===== src/rtl/uart_tx_frame_if.sv =====
// rtl/uart_tx_frame_if.sv - word handshake between the byte producer and uart_tx_frame
interface uart_tx_frame_if #(
   parameter int DATA_BITS = 8
);
   logic                 tx_valid;
   logic [DATA_BITS-1:0] tx_data;
   logic                 tx_ready;

   modport master (output tx_valid, output tx_data, input tx_ready);
   modport slave  (input tx_valid, input tx_data, output tx_ready);
endinterface


===== src/rtl/uart_tx_frame.sv =====
// rtl/uart_tx_frame.sv - UART frame serialiser: start, LSB-first data, optional parity, stop bits
// Optional parity bit compiled in with macro UART_TX_PARITY_EN.
module uart_tx_frame #(
   parameter int BAUD_DIV   = 501,
   parameter int DATA_BITS  = 8,
   parameter int STOP_BITS  = 1,
   parameter int PARITY_ODD = 0
) (
   input  logic           clk,
   input  logic           rst,
   uart_tx_frame_if.slave tx_if,
   output logic           txd,
   output logic           tx_busy,
   output logic           tx_done
);
   localparam int CNT_W = $clog2(BAUD_DIV);
   localparam int IDX_W = $clog2(DATA_BITS);
   localparam logic [CNT_W-1:0] BAUD_LAST = CNT_W'(BAUD_DIV - 1);
   localparam logic [IDX_W-1:0] IDX_LAST  = IDX_W'(DATA_BITS - 1);
   localparam logic [1:0]       STOP_LAST = 2'(STOP_BITS - 1);

   generate
      if (BAUD_DIV < 2 || DATA_BITS < 5 || DATA_BITS > 9 || STOP_BITS < 1 || STOP_BITS > 2 ||
          PARITY_ODD < 0 || PARITY_ODD > 1) begin : g_bad_param
         $error("uart_tx_frame: illegal parameter value");
      end
   endgenerate

`ifdef UART_TX_PARITY_EN
   typedef enum logic [2:0] {S_IDLE, S_START, S_DATA, S_PARITY, S_STOP} state_t;
   logic r_par;
`else
   typedef enum logic [2:0] {S_IDLE, S_START, S_DATA, S_STOP} state_t;
`endif

   state_t               r_state;
   logic [CNT_W-1:0]     r_baud;
   logic [IDX_W-1:0]     r_idx;
   logic [DATA_BITS-1:0] r_shift;
   logic [1:0]           r_stop;
   logic                 r_txd;
   logic                 r_done;
   logic                 w_bit_end;
   logic                 w_accept;

   assign w_bit_end      = (r_baud == BAUD_LAST);
   assign w_accept       = tx_if.tx_valid && (r_state == S_IDLE);
   assign tx_if.tx_ready = (r_state == S_IDLE);
   assign tx_busy        = (r_state != S_IDLE);
   assign txd            = r_txd;
   assign tx_done        = r_done;

   // r_txd is loaded with the value of the bit that starts on the same edge,
   // so the line changes exactly when the state does.
   always_ff @(posedge clk or posedge rst) begin
      if (rst) begin
         r_state <= S_IDLE;
         r_baud  <= '0;
         r_idx   <= '0;
         r_shift <= '0;
         r_stop  <= '0;
         r_txd   <= 1'b1;
         r_done  <= 1'b0;
`ifdef UART_TX_PARITY_EN
         r_par   <= 1'b0;
`endif
      end else begin
         r_done <= 1'b0;
         if (w_accept || w_bit_end) begin
            r_baud <= '0;
         end else if (r_state != S_IDLE) begin
            r_baud <= r_baud + 1'b1;
         end
         case (r_state)
            S_IDLE: begin
               r_txd <= 1'b1;
               if (w_accept) begin
                  r_shift <= tx_if.tx_data;
`ifdef UART_TX_PARITY_EN
                  r_par   <= (^tx_if.tx_data) ^ 1'(PARITY_ODD);
`endif
                  r_txd   <= 1'b0;
                  r_state <= S_START;
               end
            end
            S_START: begin
               if (w_bit_end) begin
                  r_idx   <= '0;
                  r_txd   <= r_shift[0];
                  r_state <= S_DATA;
               end
            end
            S_DATA: begin
               if (w_bit_end) begin
                  r_shift <= r_shift >> 1;
                  if (r_idx == IDX_LAST) begin
`ifdef UART_TX_PARITY_EN
                     r_txd   <= r_par;
                     r_state <= S_PARITY;
`else
                     r_txd   <= 1'b1;
                     r_stop  <= '0;
                     r_state <= S_STOP;
`endif
                  end else begin
                     r_idx <= r_idx + 1'b1;
                     r_txd <= r_shift[1];
                  end
               end
            end
`ifdef UART_TX_PARITY_EN
            S_PARITY: begin
               if (w_bit_end) begin
                  r_txd   <= 1'b1;
                  r_stop  <= '0;
                  r_state <= S_STOP;
               end
            end
`endif
            S_STOP: begin
               if (w_bit_end) begin
                  if (r_stop == STOP_LAST) begin
                     r_done  <= 1'b1;
                     r_state <= S_IDLE;
                  end else begin
                     r_stop <= r_stop + 1'b1;
                  end
               end
            end
            default: begin
               r_txd   <= 1'b1;
               r_state <= S_IDLE;
            end
         endcase
      end
   end
endmodule


===== src/flat_wrapper.sv =====
// flat-port wrapper written by rule: the top's interface ports become plain ports
module uart_tx_frame_flat 
#(
   parameter int BAUD_DIV   = 501,
   parameter int DATA_BITS  = 8,
   parameter int STOP_BITS  = 1,
   parameter int PARITY_ODD = 0
)
  (clk, rst, txd, tx_busy, tx_done, tx_if_tx_valid, tx_if_tx_data, tx_if_tx_ready);
  uart_tx_frame_if #(.DATA_BITS(DATA_BITS)) tx_if_i ();
  input  logic clk;
  input  logic rst;
  output logic txd;
  output logic tx_busy;
  output logic tx_done;
  input wire logic [$bits(tx_if_i.tx_valid)-1:0] tx_if_tx_valid;
  input wire logic [$bits(tx_if_i.tx_data)-1:0] tx_if_tx_data;
  output wire logic [$bits(tx_if_i.tx_ready)-1:0] tx_if_tx_ready;
  assign tx_if_i.tx_valid = tx_if_tx_valid;
  assign tx_if_i.tx_data = tx_if_tx_data;
  assign tx_if_tx_ready = tx_if_i.tx_ready;
  uart_tx_frame #(.BAUD_DIV(BAUD_DIV), .DATA_BITS(DATA_BITS), .STOP_BITS(STOP_BITS), .PARITY_ODD(PARITY_ODD)) u_core (.clk(clk), .rst(rst), .tx_if(tx_if_i), .txd(txd), .tx_busy(tx_busy), .tx_done(tx_done));
endmodule

===== config.mk =====
export PLATFORM = asap7
export DESIGN_NAME = uart_tx_frame_flat
export DESIGN_NICKNAME = d
export VERILOG_FILES = /design/src/rtl/uart_tx_frame_if.sv /design/src/rtl/uart_tx_frame.sv /design/src/flat_wrapper.sv
export SDC_FILE = /design/constraint.sdc
export NUM_CORES = 1
export LEC_CHECK = 0
export BUFFER_PORTS_ARGS = -buffer_cell BUFx2_ASAP7_75t_R
export CORE_ASPECT_RATIO = 1.1
export CORE_MARGIN = 1
export CORE_UTILIZATION = 59
export CORNER = WC
export DETAILED_ROUTE_END_ITERATION = 8
export HOLD_SLACK_MARGIN = 2.0
export PLACE_DENSITY_LB_ADDON = 0.3
export SLEW_MARGIN = 20
export SYNTH_ARGS = -nofsm -noshare
export SYNTH_HDL_FRONTEND = slang
export SYNTH_SLANG_ARGS = --single-unit

===== constraint.sdc =====
# times in ps, capacitances in fF
create_clock -name clk -period 500 [get_ports clk]
set_input_delay 25 -clock clk [delete_from_list [all_inputs] [get_ports clk]]
set_output_delay 25 -clock clk [all_outputs]
set_load 0.5 [all_outputs]

==> results of run 1 <==
-- metal layers --
| metal | GRT usage [%] | share of wire [%] | up-vias |
|---|---|---|---|
| M7 | 0 | 0 | - |
| M6 | 0 | 0 | 0 |
| M5 | 2.28 | 2.2 | 0 |
| M4 | 2.02 | 9.2 | 9 |
| M3 | 15.3 | 52 | 81 |
| M2 | 16.3 | 36 | 821 |
| M1 | - | - | 583 |
-- synthesized netlist by cell type (5+ instances only) --
cell and instances:
DFFASRHQNx1 26, AOI21x1 10, OR3x1 7, OAI21x1 7, BUFx2 5, AND2x2 5
NAND2x1 15, OA211x2 10, OA21x2 5, INVx1 12, AO21x1 8
-- flip-flops by register name (all words and copies together), names as in the netlist --
signal,cells
u_core.txd,1
u_core.r_baud,9
u_core.r_idx,3
u_core.tx_done,1
u_core.r_shift,8
u_core.r_stop,2
u_core.r_state,2
-- power by group --
| part | leakage [uW] | switching, uW | internal [uW] | total [uW] |
|---|---|---|---|---|
| sequential | 0.0588 | 10.1 | 54.1 | 64.2 |
| combinational | 0.193 | 18.4 | 23.2 | 41.7 |
| clock | 0.00613 | 14.3 | 10.1 | 24.4 |
-- worst reg2reg max path, stage by stage (launching register included) --
cell and delay [ps]:
DFFASRHQNx1 119, OR4x1 63, OR5x1 117, OR2x6 61
OR3x1 49, OA211x2 50
-- layout make-up --
cell class,count,area (sq um)
Fill cell,179,9.48
Tie cell,26,1.14
Sequential cell,26,9.86
Inverter,13,0.583
Clock buffer,4,0.394
Tap cell,46,1.34
Timing Repair Buffer,35,2.55
Multi-Input combinational cell,95,10.2
-- worst max path at each step --
stage	from	end	slack, ps	cells past startpoint
6_report	u_core.r_baud[5]	u_core.r_idx[0]	41	5
5_1_grt	u_core.r_baud[5]	u_core.tx_done	34	4
4_1_cts	u_core.r_baud[5]	u_core.r_idx[0]	42	5
3_5_place_dp	u_core.r_baud[5]	u_core.r_idx[0]	50	5
3_3_place_gp	u_core.r_baud[5]	u_core.r_idx[0]	56	5
2_1_floorplan	u_core.r_baud[4]	u_core.r_idx[1]	39	7
-- stage by stage --
stage          hold WS [ps]  std cells  utilization [%]  power [uW]  instance area, sq um
6_report               13.4        245             73.3         130                  26.1
5_1_grt                10.4        245             73.3         135                  26.1
4_1_cts                12.9        245             73.3         130                  26.1
3_5_place_dp           64.8        228             69.6         105                  24.7
3_3_place_gp           63.2        228             69.6         104                  24.7
2_1_floorplan          48.0        170                -        98.1                  22.8
-- kinds of logic after synthesis --
| kind of cell | share of synthesized area, % |
|---|---|
| compound gates | 25.1 |
| xor+xnor | 2.22 |
| fa+ha+maj | 0.605 |
| buf+inv | 7.33 |
| flops | 45.4 |
| other cells | 0.202 |
| simple gates | 19.1 |
-- repair_timing --
item	4_1_cts	5_1_grt
endpoints found under the hold margin	18	0
hold buffers	13	0
gates resized for setup	0	0
setup buffers	0	0
==> flow_summary.json, run 1 <==
{
  "synth.area.top_cells": "DFFASRHQNx1 (45%), NAND2x1 (6.0%), AOI21x1 (5.4%)",
  "clockBufferDepth": 2,
  "finalCritPeriodShare_pct": 91.7,
  "core_area_sq_um": 35.5,
  "postSynthCellCount": 145,
  "fin_nets": 211,
  "reg2reg_setup_slack_ps": 41,
  "start_kind": "register",
  "crit_fanout": 9,
  "maxSlewViolCount": 0,
  "io_buffers": 14,
  "vdd_drop_max_mv": 4.62,
  "h-tree-depth": 1,
  "first_pass_iters": 3,
  "std_cell_rows": 23,
  "pwr_density_cell_mw_per_mm2": 5000,
  "cp_slowest_stage_delay_ps": 119,
  "grt_pass1_vias": 1420,
  "critPathKind": "reg -> reg",
  "ioPinCount": 15,
  "yosysSeqAreaShare_pct": 45.4,
  "m3_length_microns": 186,
  "syn_avg_cell_area_sq_um": 0.150,
  "critPathArrivalTime_ps": 534,
  "r2r-end": "u_core.r_idx[0]",
  "slowest_stage": "DFFASRHQNx1",
  "num_vias": 1494,
  "insertion_delay_ps": 76,
  "grt_overflow": 0,
  "hold_end": "u_core.r_state[0]",
  "area_growth_pct": 20.2,
  "drtIter0Drc": 12,
  "relSlewSlack_pct": 57.6,
  "min_period_ps": 459,
  "cts_tree": "built",
  "grt_usage_pct": 7.34,
  "rsz0062_at_grt": "false",
  "async_flop_share_pct": 100,
  "grt_pass1_wl_microns": 604,
  "yosysWarnings": 1,
  "routedLengthm2_microns": 129,
  "via_per_inst": 6.10,
  "routabilityCongestion": 0.501,
  "final_cell_mix": "BUFx2 (38), DFFASRHQNx1 (26), TIEHIx1 (26)",
  "crit_buf_inv": 0,
  "skew_ps": 8.62,
  "final_common_cell": "BUFx2",
  "synth_seq_cells": 26,
  "dpl.hpwl_microns": 268,
  "ys.flop_type": "DFFASRHQNx1",
  "drive_above_1_share_pct": 37.7,
  "leakage_uw": 0.258,
  "setup_viol": 0,
  "fin_ws_ps": 41.4,
  "end_kind": "register",
  "grt_max_degree": 18,
  "cp_top_family": "simple AND/OR/NAND/NOR gates",
  "synth_area_sq_um": 21.7,
  "clkTransAtPathRegs_ps": 69,
  "path_cells": "OR4x1 -> OR5x1 -> OR2x6 -> OR3x1 -> OA211x2",
  "hold_violations": 0,
  "ys_types": 32,
  "min-delay-start": "tx_if_tx_valid",
  "antenna_left": 0,
  "cts.sinks": 26,
  "drc": 0,
  "reg2reg_depth": 5,
  "dr_wl_m4_microns": 33,
  "hp-class": "in -> reg",
  "num_antenna_cells": 0,
  "initial_core_util_pct": 61.0,
  "cts_root_buf": "BUFx2",
  "status": "complete, no violations",
  "synthDominantCellAreaShare_pct": 45.4,
  "worstHoldPathCells": 3,
  "dp_worst_setup_slack_ps": 49.7,
  "wire_per_inst_microns": 1.46,
  "setup_tns_ps": 0,
  "crit_required_ps": 575,
  "drv_cap": 0,
  "worst_pin_slew_ps": 136,
  "design.die.area_sq_um": 65.0,
  "dieHeight_microns": 8.36,
  "drt-total-wl_microns": 358,
  "synth_area_leader_cell": "DFFASRHQNx1",
  "clock.fmax_mhz": 2180,
  "cts_buffers": 3,
  "r2r-start": "u_core.r_baud[5]",
  "die_w_microns": 7.78
}
No activity file was read; power rests on OpenSTA's default activity.
==> run 2, diff against run 1 <==
Settings changed: BUFFER_PORTS_ARGS -buffer_cell BUFx2_ASAP7_75t_R to unset, CORE_UTILIZATION 59 to 60, DONT_BUFFER_PORTS set to 1.
==> flow_summary.json, run 2 (synthesized netlist as in run 1, its figures left out) <==
{
  "grt_usage_pct": 7.33,
  "grt_pass1_wl_microns": 616,
  "critPathKind": "reg -> reg",
  "final_cell_area_sq_um": 25.9,
  "cts_setup_buffers": 0,
  "std_cell_rows": 23,
  "routabilityCongestion": 0.471,
  "drv_cap": 0,
  "fillCellCount": 168,
  "min_period_ps": 468,
  "regMostFlops": "u_core.r_baud",
  "clock.fmax_mhz": 2140,
  "grt_max_degree": 15,
  "drt-total-wl_microns": 366,
  "drtIter0Drc": 23,
  "cts_buffers": 3,
  "first_pass_iters": 3,
  "leakage_uw": 0.254,
  "core_area_sq_um": 35.2,
  "final_util_pct": 73.5,
  "crit_required_ps": 585,
  "hold_violations": 0,
  "maxSlewViolCount": 0,
  "dp_worst_setup_slack_ps": 48.5,
  "rsz0062_at_grt": "false",
  "critPathArrivalTime_ps": 553,
  "fin_nets": 208,
  "setup_tns_ps": 0,
  "grt_overflow": 0,
  "crit_fanout": 8,
  "reg.largest.list": "u_core.r_baud x9, u_core.r_shift x8, u_core.r_idx x3",
  "wire_per_inst_microns": 1.51,
  "vdd_drop_max_mv": 4.92,
  "finalCritPeriodShare_pct": 93.7,
  "setup_viol": 0,
  "antenna_left": 0,
  "drc": 0,
  "initial_core_util_pct": 61.6,
  "final-seq-area_sq_um": 9.86,
  "final_common_cell": "BUFx2",
  "design.die.area_sq_um": 64.2,
  "cts_resized": 0,
  "relSlewSlack_pct": 64.3,
  "num_vias": 1519,
  "end_kind": "register",
  "io_buffers": 0,
  "dpl.hpwl_microns": 256,
  "grt_pass1_vias": 1446,
  "hp-class": "in -> reg",
  "clockBufferDepth": 2,
  "skew_ps": 7.22,
  "pwr_density_cell_mw_per_mm2": 5000,
  "final_cell_mix": "BUFx2 (34), DFFASRHQNx1 (26), TIEHIx1 (26)",
  "via_per_inst": 6.28,
  "dieHeight_microns": 8.31,
  "largest_register_ffs": 9,
  "insertion_delay_ps": 75,
  "clkTransAtPathRegs_ps": 68,
  "worst_pin_slew_ps": 114,
  "start_kind": "register",
  "ioPinCount": 15,
  "multi_input_area_sq_um": 10.2,
  "cts.sinks": 26,
  "cts_root_buf": "BUFx2",
  "cts_tree": "built",
  "die_w_microns": 7.73,
  "fin_ws_ps": 31.6,
  "num_antenna_cells": 0,
  "h-tree-depth": 1,
  "dpl_cell_area_sq_um": 23.7,
  "status": "complete, no violations",
  "area_growth_pct": 19.2,
  "drive_above_1_share_pct": 36.7
}
## run 2: cell types whose count changed in the layout (fill, tap and decap cells not counted), sizes merged
cell / before / now
BUF: 39 / 36
## run 2: cell type report
| type | instances | area share (%) |
|---|---|---|
| timing repair buffer | 32 | 9.08 |
| sequential | 26 | 38.1 |
| clock buffer | 4 | 1.52 |
| tie | 26 | 4.40 |
| tap | 46 | 5.19 |
| multi-input combinational | 95 | 39.5 |
| inverter | 13 | 2.25 |
## run 2: worst max-delay path: stages, from the launching register on
cell	delay [ps]
DFFASRHQNx1	108
BUFx2	45
OR3x1	50
OR5x1	91
OA22x2	71
AO32x1	56
BUFx2	29
BUFx2	27
## run 2: through the flow
stage          hold WS [ps]  cells  total power (uW)
2_1_floorplan          48.0    170              98.1
3_3_place_gp           39.3    214               101
3_5_place_dp           39.6    214               102
4_1_cts                13.1    242               130
5_1_grt                10.2    242               134
6_report               14.7    242               129
## run 2: worst paths after layout
path,depth (start not counted),endpoint,from,slack (ps)
setup / recovery,7,u_core.r_shift[7],u_core.r_baud[6],32
hold / removal,3,u_core.r_state[0],tx_if_tx_valid,15
setup reg to reg,7,u_core.r_shift[7],u_core.r_baud[6],32
hold reg to reg,1,u_core.r_shift[5],u_core.r_shift[5],81
max in group asynchronous,5,u_core.r_stop[0],rst,419
min in group asynchronous,5,u_core.txd,rst,15
## run 2: per-layer routing
| layer | routed length [microns] | part of all wire (%) | GRT usage (%) | vias up |
|---|---|---|---|---|
| M7 | 0 | 0 | 0 | - |
| M6 | 0 | 0 | 0 | 0 |
| M5 | 10 | 2.7 | 1.78 | 0 |
| M4 | 32 | 8.7 | 1.83 | 12 |
| M3 | 200 | 55 | 16.6 | 82 |
| M2 | 122 | 33 | 15.2 | 848 |
| M1 | - | - | - | 577 |
## run 2: what timing repair did
| item | in CTS | in global routing |
|---|---|---|
| endpoints found under the setup margin | 0 | 0 |
| hold endpoints to repair | 24 | 0 |
| hold buffers | 24 | 0 |
## run 2: power breakdown
group	internal (uW)	switching, uW	total [uW]
Clock	10.1	14.2	24.4
Combinational	22.6	17.8	40.7
Sequential	54.1	10.2	64.3
